### config.mk
export PLATFORM = asap7
export DESIGN_NAME = ctrlbus_cmd_master
export DESIGN_NICKNAME = d
export VERILOG_FILES = /design/src/rtl/ctrlbus_pkg.sv /design/src/rtl/ctrlbus_cmd_master.sv
export SDC_FILE = /design/constraint.sdc
export NUM_CORES = 1
export LEC_CHECK = 0
export ABC_AREA = 0
export ABC_CLOCK_PERIOD_IN_PS = 340
export BUFFER_PORTS_ARGS = -buffer_cell BUFx2_ASAP7_75t_R
export CAP_MARGIN = 20
export CELL_PAD_IN_SITES_DETAIL_PLACEMENT = 2
export CELL_PAD_IN_SITES_GLOBAL_PLACEMENT = 2
export CORE_UTILIZATION = 34
export CORNER = TC
export CTS_CLUSTER_SIZE = 14
export DETAILED_ROUTE_END_ITERATION = 7
export PLACE_DENSITY_LB_ADDON = 0.1
export SKIP_LAST_GASP = 1
export SYNTH_ARGS = -nofsm -noshare
export SYNTH_HDL_FRONTEND = slang
export SYNTH_SLANG_ARGS = --single-unit
### constraint.sdc
# times in ps, capacitances in fF
create_clock -name Clock -period 340 [get_ports Clock]
set_clock_uncertainty 5 [all_clocks]
set_input_delay 68 -clock Clock [delete_from_list [all_inputs] [get_ports Clock]]
set_output_delay 68 -clock Clock [all_outputs]
set_load 1 [all_outputs]
### src/rtl/ctrlbus_pkg.sv
// Shared types and bit-position constants for the CTRL bus command master.
`timescale 1ns/1ps
package ctrlbus_pkg;

  typedef enum logic [2:0] {
    IDLE,
    ISSUE,
    WAIT_RISE,
    WAIT_FALL,
    RESPOND
  } state_t;

  // Command word layout
  localparam int CMD_WR_BIT   = 31;
  localparam int CMD_ADDR_LSB = 16;
  localparam int CMD_DATA_LSB = 0;

  // Response word layout
  localparam int RSP_ERR_BIT  = 31;
  localparam int RSP_WR_BIT   = 30;
  localparam int RSP_ADDR_LSB = 16;
  localparam int RSP_DATA_LSB = 0;

  function automatic int max_int(input int a, input int b);
    return (a > b) ? a : b;
  endfunction

  function automatic logic [31:0] pack_rsp(input logic err, input logic wr,
                                           input logic [7:0] addr,
                                           input logic [15:0] data);
    logic [31:0] w;
    w = '0;
    w[RSP_ERR_BIT] = err;
    w[RSP_WR_BIT]  = wr;
    w[RSP_ADDR_LSB +: 8]  = addr;
    w[RSP_DATA_LSB +: 16] = data;
    return w;
  endfunction

endpackage

### src/rtl/ctrlbus_cmd_master.sv
// Executes one CTRL bus transaction per host command word and returns one response word.
// Optional busy-stuck timeout is enabled by defining CTRLBUS_CMD_TIMEOUT_EN.
`timescale 1ns/1ps
module ctrlbus_cmd_master
  import ctrlbus_pkg::*;
#(
  parameter int g_WidthADDR     = 8,
  parameter int g_WidthDATA     = 16,
  parameter int g_RiseWindow    = 4,
  parameter int g_TimeoutCycles = 4096
) (
  input  logic                   Clock,
  input  logic                   Reset,
  input  logic [31:0]            Cmd_Data,
  input  logic                   Cmd_Valid,
  output logic                   Cmd_Ready,
  output logic [31:0]            Rsp_Data,
  output logic                   Rsp_Valid,
  input  logic                   Rsp_Ready,
  output logic                   CTRL_enable_cmd,
  output logic                   CTRL_write_read,
  output logic [g_WidthADDR-1:0] CTRL_addr_frame,
  output logic [g_WidthDATA-1:0] CTRL_write_data_frame,
  input  logic [g_WidthDATA-1:0] CTRL_read_data_frame,
  input  logic                   CTRL_busy
);

  localparam int CNT_MAX = max_int(g_RiseWindow, g_TimeoutCycles);
  localparam int CNT_W   = (CNT_MAX > 1) ? $clog2(CNT_MAX) : 1;
  localparam logic [CNT_W-1:0] RISE_LAST = CNT_W'(g_RiseWindow - 1);
`ifdef CTRLBUS_CMD_TIMEOUT_EN
  localparam logic [CNT_W-1:0] TIMEOUT_LAST = CNT_W'(g_TimeoutCycles - 1);
`endif

  state_t                 state_reg;
  logic                   cmd_ready_reg;
  logic                   rsp_valid_reg;
  logic [31:0]            rsp_data_reg;
  logic                   enable_reg;
  logic                   write_read_reg;
  logic [g_WidthADDR-1:0] addr_reg;
  logic [g_WidthDATA-1:0] wdata_reg;
  logic [CNT_W-1:0]       cnt_reg;
  logic [CNT_W-1:0]       cnt_inc;
  logic [15:0]            rd_capture;

  // Opcode-reserved command bits carry no meaning here.
  logic unused_cmd_bits;
  assign unused_cmd_bits = ^Cmd_Data[30:24];

  assign cnt_inc    = (cnt_reg == '1) ? cnt_reg : cnt_reg + 1'b1;
  assign rd_capture = write_read_reg ? 16'h0000 : 16'(CTRL_read_data_frame);

  always_ff @(posedge Clock or posedge Reset) begin
    if (Reset) begin
      state_reg      <= IDLE;
      cmd_ready_reg  <= 1'b0;
      rsp_valid_reg  <= 1'b0;
      rsp_data_reg   <= '0;
      enable_reg     <= 1'b0;
      write_read_reg <= 1'b0;
      addr_reg       <= '0;
      wdata_reg      <= '0;
      cnt_reg        <= '0;
    end else begin
      enable_reg <= 1'b0;
      case (state_reg)
        IDLE: begin
          if (cmd_ready_reg && Cmd_Valid) begin
            cmd_ready_reg  <= 1'b0;
            write_read_reg <= Cmd_Data[CMD_WR_BIT];
            addr_reg       <= Cmd_Data[CMD_ADDR_LSB +: g_WidthADDR];
            wdata_reg      <= Cmd_Data[CMD_DATA_LSB +: g_WidthDATA];
            enable_reg     <= 1'b1;
            state_reg      <= ISSUE;
          end else begin
            cmd_ready_reg <= 1'b1;
          end
        end

        ISSUE: begin
          cnt_reg   <= '0;
          state_reg <= WAIT_RISE;
        end

        WAIT_RISE: begin
          if (CTRL_busy) begin
            cnt_reg   <= '0;
            state_reg <= WAIT_FALL;
          end else if (cnt_reg == RISE_LAST) begin
            // Peripheral never went busy: treat as a zero-wait completion.
            rsp_valid_reg <= 1'b1;
            rsp_data_reg  <= pack_rsp(1'b0, write_read_reg, 8'(addr_reg), rd_capture);
            state_reg     <= RESPOND;
          end else begin
            cnt_reg <= cnt_inc;
          end
        end

        WAIT_FALL: begin
          if (!CTRL_busy) begin
            rsp_valid_reg <= 1'b1;
            rsp_data_reg  <= pack_rsp(1'b0, write_read_reg, 8'(addr_reg), rd_capture);
            state_reg     <= RESPOND;
          end
`ifdef CTRLBUS_CMD_TIMEOUT_EN
          else if (cnt_reg == TIMEOUT_LAST) begin
            rsp_valid_reg <= 1'b1;
            rsp_data_reg  <= pack_rsp(1'b1, write_read_reg, 8'(addr_reg), 16'h0000);
            state_reg     <= RESPOND;
          end else begin
            cnt_reg <= cnt_inc;
          end
`endif
        end

        RESPOND: begin
          if (Rsp_Ready) begin
            rsp_valid_reg <= 1'b0;
            cmd_ready_reg <= 1'b1;
            state_reg     <= IDLE;
          end
        end

        default: state_reg <= IDLE;
      endcase
    end
  end

  assign Cmd_Ready             = cmd_ready_reg;
  assign Rsp_Valid             = rsp_valid_reg;
  assign Rsp_Data              = rsp_data_reg;
  assign CTRL_enable_cmd       = enable_reg;
  assign CTRL_write_read       = write_read_reg;
  assign CTRL_addr_frame       = addr_reg;
  assign CTRL_write_data_frame = wdata_reg;

endmodule

==> flow_summary.toml, run 1 <==
[status]
outcome = "complete, no violations"

[logic_synthesis]
yosys_warnings = 1
syn_inst = 358
synth_top_area_cell = "DFFASRHQNx1"
async_reset_ff_share_pct = 100.0
ys_ff_latch = 68
synth.most_common_cell = "INVx1"
ys_top_cells_by_count = "71 x INVx1, 68 x DFFASRHQNx1, 39 x OA21x2, 30 x OR2x2, 29 x AO21x1"
syn_area_per_cell_um2 = 0.1394
synth_cell_types = 28
ys_top_cells_by_area = "DFFASRHQNx1 52%, OA21x2 8.0%, INVx1 6.2%"
syn_area_um2 = 49.91
ys.flop_type = "DFFASRHQNx1"
yosys.area.top_type_share_pct = 51.65
yosysSeqAreaShare_pct = 51.65

[timing]
fin_crit_sh_pct = 92.28
rsz0062_at_grt = "false"
hold_violations = 0
setup_tns_ps = 0
drv_slew = 0
fmax_mhz = 3187
setup_viol = 0
max_slew_margin_pct = 70.34
tightest_slew_ps = 94.92
min_period_ps = 313.7

[route]
wl_per_cell_um = 1.952
route.final.wire_length_um = 1220
drt_iter0_markers = 94
ant_nets = 0
dr_wl_m4_um = 79
firstDrtPassIters = 3
drc_errors = 0
viasPerCell = 6.090
vias = 3806
wl_m3_um = 606
wl_m2_um = 466

[layout]
nNetsFinal = 587
largest_reg_flops = 25
drive_gt1_share_pct = 40.41
fin_cells = 625
area_growth_pct = 28.72
antenna_cells = 0
register_area_um2 = 25.78
multi_input_area_um2 = 18.72
fillers = 964

[clock_network]
clock_path_buffers = 2
clk_pin_slew_ps = 21
hold_buffers = 0
htreeDepth = 3
cts_setup_buffers = 0
cts_buffers = 9
insertion_delay_ps = 62
clock-root-buffer = "BUFx4"
cts_tree = "done"
cts.sinks = 68
cts-resized-gates = 0

[worst_setup_path]
r2r-start = "cnt_reg[1]"
worstPathArrival_ps = 353
cp-startpoint = "cnt_reg[1]"
required_ps = 379
path_class = "flop to flop"
cp-start-kind = "flop"
worstSetupEndpointType = "flop"
cp_max_fo = 25

[floorplanning]
initial_core_util_pct = 34.89
core_um2 = 143.1
fp.dieW_um = 14.12
die-area_um2 = 199.2
ios = 113
core.rowCount = 44
die_h_um = 14.12

[pwr]
max-vdd-ir-drop_uv = 2894
p_leak_nw = 46.73
p_per_area_nw_per_um2 = 16940

[placed_design]
place_inst = 611
hpwlAfterDp_um = 900.9
place_congestion = 0.5443
io_buffers = 98

[global_routing]
grt_overflow_total = 0
grt_pass1_vias = 3958
grt_max_degree = 50
grt.total_usage_pct = 7.857
grt_pass1_wl_um = 1956

[worst_hold_path]
hold_class = "primary input to asynchronous set/reset pin"

[flow_run]
drv_cap = 0
==> final timing paths <==
check                           slack [ps]            to  depth (start not counted)
min in group Clock                      30  state_reg[2]                          3
worst min register to register          52     Rsp_Valid                          1
worst min-delay path                    16  Rsp_Data[12]                          2
worst max register to register          26  Rsp_Data[12]                          6
max in group asynchronous              216    cnt_reg[4]                          3
worst max-delay path                    26  Rsp_Data[12]                          6
==> cells in the final DEF, fill, tap and decap left out, types with 7 or more instances in the layout <==
master       instances
TIELOx1              7
OA211x2              7
BUFx2               99
DFFASRHQNx1         68
AO21x1              29
NAND2x1              8
OA21x2              39
BUFx3               18
OAI21x1             11
TIEHIx1             68
BUFx4                9
AND3x1              16
OR2x2               30
OR3x1                7
AND4x1              20
INVx1               70
==> worst max-delay path: stages, from the launching register on <==
cell         delay (ps)
DFFASRHQNx1          76
NOR2x1               24
AND5x1               56
AO21x1               30
BUFx3                43
AND4x1               38
AO21x1               18
==> where the power goes <==
part           switching (mW)  leakage (nW)  internal [mW]  total, mW
Sequential             0.0339          11.6          0.346      0.380
Clock                  0.0802          2.00         0.0833      0.164
Combinational           0.275          33.1          0.269      0.544
==> cells by family after synthesis <==
| logic type | count (synthesis) | share of synthesized area [%] |
|---|---|---|
| AO/OA/AOI/OAI | 92 | 19.19 |
| flip-flops | 68 | 51.65 |
| AND/OR/NAND/NOR | 98 | 18.32 |
| buffers and inverters | 98 | 10.66 |
| other | 2 | 0.1753 |
==> stage by stage <==
step | total power [mW] | cell area, µm² | hold WS (ps) | utilization, % | setup slack, ps
after global placement | 0.9287 | 62.62 | 51.93 | 43.77 | 34.22
after CTS | 1.102 | 64.24 | 16.71 | 44.90 | 25.81
final | 1.088 | 64.24 | 15.88 | 44.90 | 26.25
after floorplan | 0.7806 | 53.10 | 50.04 | - | 14.15
after detailed placement | 0.9383 | 62.62 | 53.45 | 43.77 | 26.59
after global routing | 1.139 | 64.24 | 14.37 | 44.90 | 18.63
==> final cells by class <==
type / instances / share of cell area, %
clock buffer: 13 / 2.406
tap: 88 / 3.995
inverter: 71 / 4.857
sequential: 68 / 40.13
tie: 75 / 5.107
clock inverter: 1 / 0.1135
multi-input combinational: 190 / 29.14
timing repair buffer: 119 / 14.25
==> routing by layer <==
metal	global-route usage, %	part of all wire [%]	vias up
M1	-	-	1446
M2	16.35	38	2111
M3	16.30	50	175
M4	2.469	6.5	74
M5	3.273	5.5	0
M6	0	0	0
M7	0	0	-
Note: power is estimated with default switching activity, not from simulation.
==> run 2, diff against run 1 <==
- ABC_CLOCK_PERIOD_IN_PS: 340 -> 250
- CORE_UTILIZATION: 34 -> 30
- clock period: 340 -> 250 ps (I/O delays scaled with it)
==> run 2 against run 1 <==
The flow now finishes with violations (negative setup slack); via count grew 8.4%; design area rose by 10%; combinational power rose by 65%; critical path depth stayed put; total power up 50%; die area is 11% higher.
==> flow_summary.toml, run 2 (synthesized netlist as in run 1, its figures left out) <==
[layout]
fin_area_um2 = 70.98
nNetsFinal = 641
final_common_cell = "BUFx2"
antenna_cells = 0
area_growth_pct = 42.22
drive_gt1_share_pct = 47.97
largest_reg_flops = 25
layout_common_cells = "102 x BUFx2, 68 x DFFASRHQNx1, 68 x TIEHIx1, 68 x INVx1, 51 x BUFx3"

[clock_network]
htreeDepth = 3
cts_buffers = 9
cts_tree = "done"
cts.sinks = 68
clock_path_buffers = 2
insertion_delay_ps = 63
clock-root-buffer = "BUFx4"
clk_pin_slew_ps = 22

[placed_design]
place_congestion = 0.5651
dpl_cell_area_um2 = 65.95
io_buffers = 98
hpwlAfterDp_um = 999.9

[worst_setup_path]
r2r-start = "cnt_reg[1]"
cp_slowest_cell = "DFFASRHQNx1"
rrSetupSlack_ps = -37
crit_family = "simple AND/OR/NAND/NOR gates"
crit_chain = "OR5x1 > OR3x2 > OR4x1 > BUFx3 > OAI21x1 > AO32x1"
worst-path-buf-inv = 1
worstSetupEndpointType = "flop"
cp_max_fo = 5
worstPathArrival_ps = 327
r2r-end = "cnt_reg[7]"
slowest_delay_ps = 68
required_ps = 290
path_class = "flop to flop"
cp-start-kind = "flop"
reg2reg_depth = 6

[flow_run]
drv_cap = 0

[timing]
fin_crit_sh_pct = 114.8
tightest_slew_ps = 100.8
rsz0062_at_grt = "true"
min_period_ps = 287.1
setup_viol = 60
max_slew_margin_pct = 68.50
drv_slew = 0
hold_violations = 0
fmax_mhz = 3483
setup_ws_ps = -37.11

[pwr]
max-vdd-ir-drop_uv = 4297
finalPower_mw = 1.630
p_leak_nw = 59.04
p_per_area_nw_per_um2 = 22960

[global_routing]
grt_overflow_total = 0
grt_max_degree = 27
grt.total_usage_pct = 7.716
grt_pass1_wl_um = 2175
grt_pass1_vias = 4206

[floorplanning]
die-area_um2 = 221.9
core_um2 = 163.1
core.rowCount = 47
fp.dieW_um = 14.90
initial_core_util_pct = 30.60
ios = 113
die_h_um = 14.90

[worst_hold_path]
hold_class = "primary input to flop"
min_to = "state_reg[2]"
hold_depth = 3
hp-start = "Rsp_Ready"

[route]
drc_errors = 0
wl_per_cell_um = 2.001
firstDrtPassIters = 4
vias = 4125
viasPerCell = 6.013
route.final.wire_length_um = 1373
drt_iter0_markers = 60
ant_nets = 0

[status]
outcome = "finished with violations"
violations = "negative setup slack"
==> run 2: cell types whose count changed in the layout (fill, tap and decap cells not counted), sizes merged <==
cell / before / now
BUF: 132 / 184
INV: 72 / 75
==> run 2: repair_timing <==
item                                    in CTS  in global routing
hold buffers                                 1                  0
gates cloned                                 4                  1
pin swaps                                   16                 24
resized for setup                           26                  7
setup buffers                               15                  4
endpoints found under the setup margin      64                 64
endpoints found under the hold margin        8                  0
==> run 2: how the worst max path moves through the flow <==
stage	cells past startpoint	to	from	slack [ps]
3_5_place_dp	5	cnt_reg[5]	cnt_reg[0]	-47
2_1_floorplan	6	cnt_reg[2]	cnt_reg[2]	-75
6_report	6	cnt_reg[7]	cnt_reg[1]	-37
5_1_grt	6	cnt_reg[7]	cnt_reg[1]	-46
3_3_place_gp	5	cnt_reg[5]	cnt_reg[0]	-45
4_1_cts	6	cnt_reg[7]	cnt_reg[3]	-36
==> run 2: routing by layer <==
| layer | share of wire, % | vias to the layer above | wire length (µm) | GRT usage, % |
|---|---|---|---|---|
| M1 | - | 1555 | - | - |
| M2 | 40 | 2316 | 552 | 16.54 |
| M3 | 48 | 181 | 663 | 15.30 |
| M4 | 6.3 | 73 | 86 | 2.891 |
| M5 | 5.1 | 0 | 70 | 3.027 |
| M6 | 0 | 0 | 0 | 0 |
| M7 | 0 | - | 0 | 0 |
==> run 2: through the flow <==
step	hold slack, ps	setup WS, ps	utilization, %	std cells	TNS [ps]
finish	10.70	-37.11	43.52	686	-1230
global route	6.976	-46.11	43.52	686	-1694
CTS	8.892	-36.07	43.13	681	-1098
detailed placement	52.16	-47.38	40.43	646	-1448
global placement	51.83	-44.66	40.43	646	-1263
floorplan	49.79	-75.41	-	431	-1122
==> run 2: worst register-to-register path, stage by stage (launching register included) <==
cell and delay, ps:
DFFASRHQNx1 68, OR5x1 52, OR3x2 39, OR4x1 46
BUFx3 26, OAI21x1 8, AO32x1 26
==> run 2: layout make-up <==
class	instances	area [µm²]
fill	1095	92.12
sequential	68	25.78
multi-input combinational	190	19.42
timing repair buffer	170	14.57
tie	75	3.281
inverter	71	3.237
tap	94	2.741
clock buffer	14	1.516
timing repair inverter	3	0.3645
clock inverter	1	0.07290
==> run 2: report_power, final <==
| part | total (mW) | internal, mW | switching, mW |
|---|---|---|---|
| Clock | 0.218 | 0.108 | 0.110 |
| Combinational | 0.898 | 0.474 | 0.424 |
| Sequential | 0.513 | 0.471 | 0.0425 |
==> run 3, diff against run 2 <==
- CTS_BUF_LIST: default -> BUFx8_ASAP7_75t_R BUFx16f_ASAP7_75t_R
==> run 3 against run 2 <==
The flow still finishes with violations (negative setup slack); sequential share of layout area is 0.12 points higher; critical endpoint unchanged; via count decreased by 0.82%; non-clock buffer count decreased by 6; critical path type unchanged; global-route usage barely moved; count of clock-buffer cells in the layout shrank 4.
==> flow_summary.toml, run 3 (synthesized netlist as in run 1, its figures left out) <==
[status]
outcome = "finished with violations"
violations = "negative setup slack"

[worst_setup_path]
r2r-end = "cnt_reg[7]"
worstPathArrival_ps = 313
rrSetupSlack_ps = -33
required_ps = 280
worstSetupEndpointType = "flop"
cp-start-kind = "flop"
cp_slowest_cell = "DFFASRHQNx1"
slowest_delay_ps = 62
reg2reg_depth = 6
r2r-start = "cnt_reg[3]"
crit_chain = "OR5x1 > OR3x2 > OR4x1 > BUFx3 > OAI21x1 > AO32x1"
cp_max_fo = 5
path_class = "flop to flop"

[placed_design]
place_congestion = 0.5651
dpl_cell_area_um2 = 65.95
pre_cts_slack_ps = -47.38
io_buffers = 98
hpwlAfterDp_um = 999.9

[route]
viasPerCell = 6.016
vias = 4091
ant_nets = 0
route.final.wire_length_um = 1364
wl_m2_um = 533
drc_errors = 0
dr_wl_m4_um = 96
wl_m3_um = 665
drt_iter0_markers = 68
firstDrtPassIters = 3
wl_per_cell_um = 2.006

[pwr]
p_clk_share_pct = 15.2
pwr-share-seq_pct = 30.9
p_comb_share_pct = 53.9
max-vdd-ir-drop_uv = 4826
switching_share_pct = 34.84
p_per_area_nw_per_um2 = 23630
p_leak_nw = 58.40
p_switching_uw = 582.4
internal_power_mw = 1.089

[layout]
final_common_cell = "BUFx2"
layout_common_cells = "98 x BUFx2, 71 x INVx1, 68 x DFFASRHQNx1, 68 x TIEHIx1, 47 x BUFx3"
fillers = 1088
register_area_um2 = 25.78
area_growth_pct = 41.75
antenna_cells = 0
nNetsFinal = 635
multi_input_area_um2 = 19.29
final_util_pct = 43.38
largest_reg_flops = 25
drive_gt1_share_pct = 46.59
fin_area_um2 = 70.74

[floorplanning]
die_h_um = 14.90
core.rowCount = 47
die-area_um2 = 221.9
fp.dieW_um = 14.90
core_um2 = 163.1
initial_core_util_pct = 30.60
ios = 113

[timing]
setup_tns_ps = -1131
tightest_slew_ps = 99.88
fin_crit_sh_pct = 113.1
rsz0062_at_grt = "true"
min_period_ps = 282.8
fmax_mhz = 3536
setup_ws_ps = -32.83
max_slew_margin_pct = 68.79
whs_ps = 11.11
hold_violations = 0
drv_slew = 0
setup_viol = 63

[flow_run]
drv_cap = 0

[global_routing]
grt.total_usage_pct = 7.695
grt_overflow_total = 0
grt_pass1_vias = 4176
grt_max_degree = 27
grt_pass1_wl_um = 2162

[clock_network]
clk_pin_slew_ps = 15
clock_path_buffers = 2
insertion_delay_ps = 53
hold_buffers = 0
htreeDepth = 3
clock-root-buffer = "BUFx8"
cts_buffers = 9
cts.sinks = 68
cts_tree = "done"

[worst_hold_path]
hold_class = "primary input to asynchronous set/reset pin"
-- run 3: layout make-up --
class	instances	share of cell area, %
timing repair inverter	3	0.5359
tie	75	4.637
clock inverter	5	0.3710
timing repair buffer	164	19.83
multi-input combinational	190	27.27
sequential	68	36.44
clock buffer	10	2.473
tap	94	3.875
inverter	71	4.575
-- run 3: power groups by stage --
stage               Clock (mW)  Sequential (mW)  Combinational [mW]
CTS                      0.261            0.517               0.901
detailed placement           0            0.525               0.823
global placement             0            0.522               0.813
floorplan                    0            0.515               0.566
finish                   0.255            0.516               0.901
global route             0.272            0.522               0.950
-- run 3: what timing repair did --
item / 4_1_cts / 5_1_grt
hold endpoints to repair: 0 / 0
setup buffers: 10 / 3
resized for setup: 28 / 3
gates cloned: 6 / 0
setup endpoints to repair: 63 / 65
pin swaps: 10 / 23
-- run 3: metrics by stage --
step                cells  power (mW)
finish                680       1.672
global route          680       1.744
CTS                   677       1.679
detailed placement    646       1.347
global placement      646       1.336
floorplan             431       1.081
-- run 3: worst max path at each step --
stage | startpoint | end | slack, ps | cells after the start
2_1_floorplan | cnt_reg[2] | cnt_reg[2] | -75 | 6
3_5_place_dp | cnt_reg[0] | cnt_reg[5] | -47 | 5
6_report | cnt_reg[3] | cnt_reg[7] | -33 | 6
3_3_place_gp | cnt_reg[0] | cnt_reg[5] | -45 | 5
4_1_cts | cnt_reg[3] | cnt_reg[7] | -34 | 6
5_1_grt | cnt_reg[2] | cnt_reg[7] | -41 | 6
-- run 3: worst max-delay path: cells and delay by family (launching register included) --
family          cells  cell delay, ps
simple gates        3             137
compound gates      2              34
buf+inv             1              26
flops               1              62
-- run 3: routing by layer --
metal	track usage, %	share of wire (%)	up-vias
M7	0	0	-
M6	0	0	0
M5	3.027	5.0	0
M4	2.944	7.0	68
M3	15.26	49	184
M2	16.44	39	2296
M1	-	-	1543
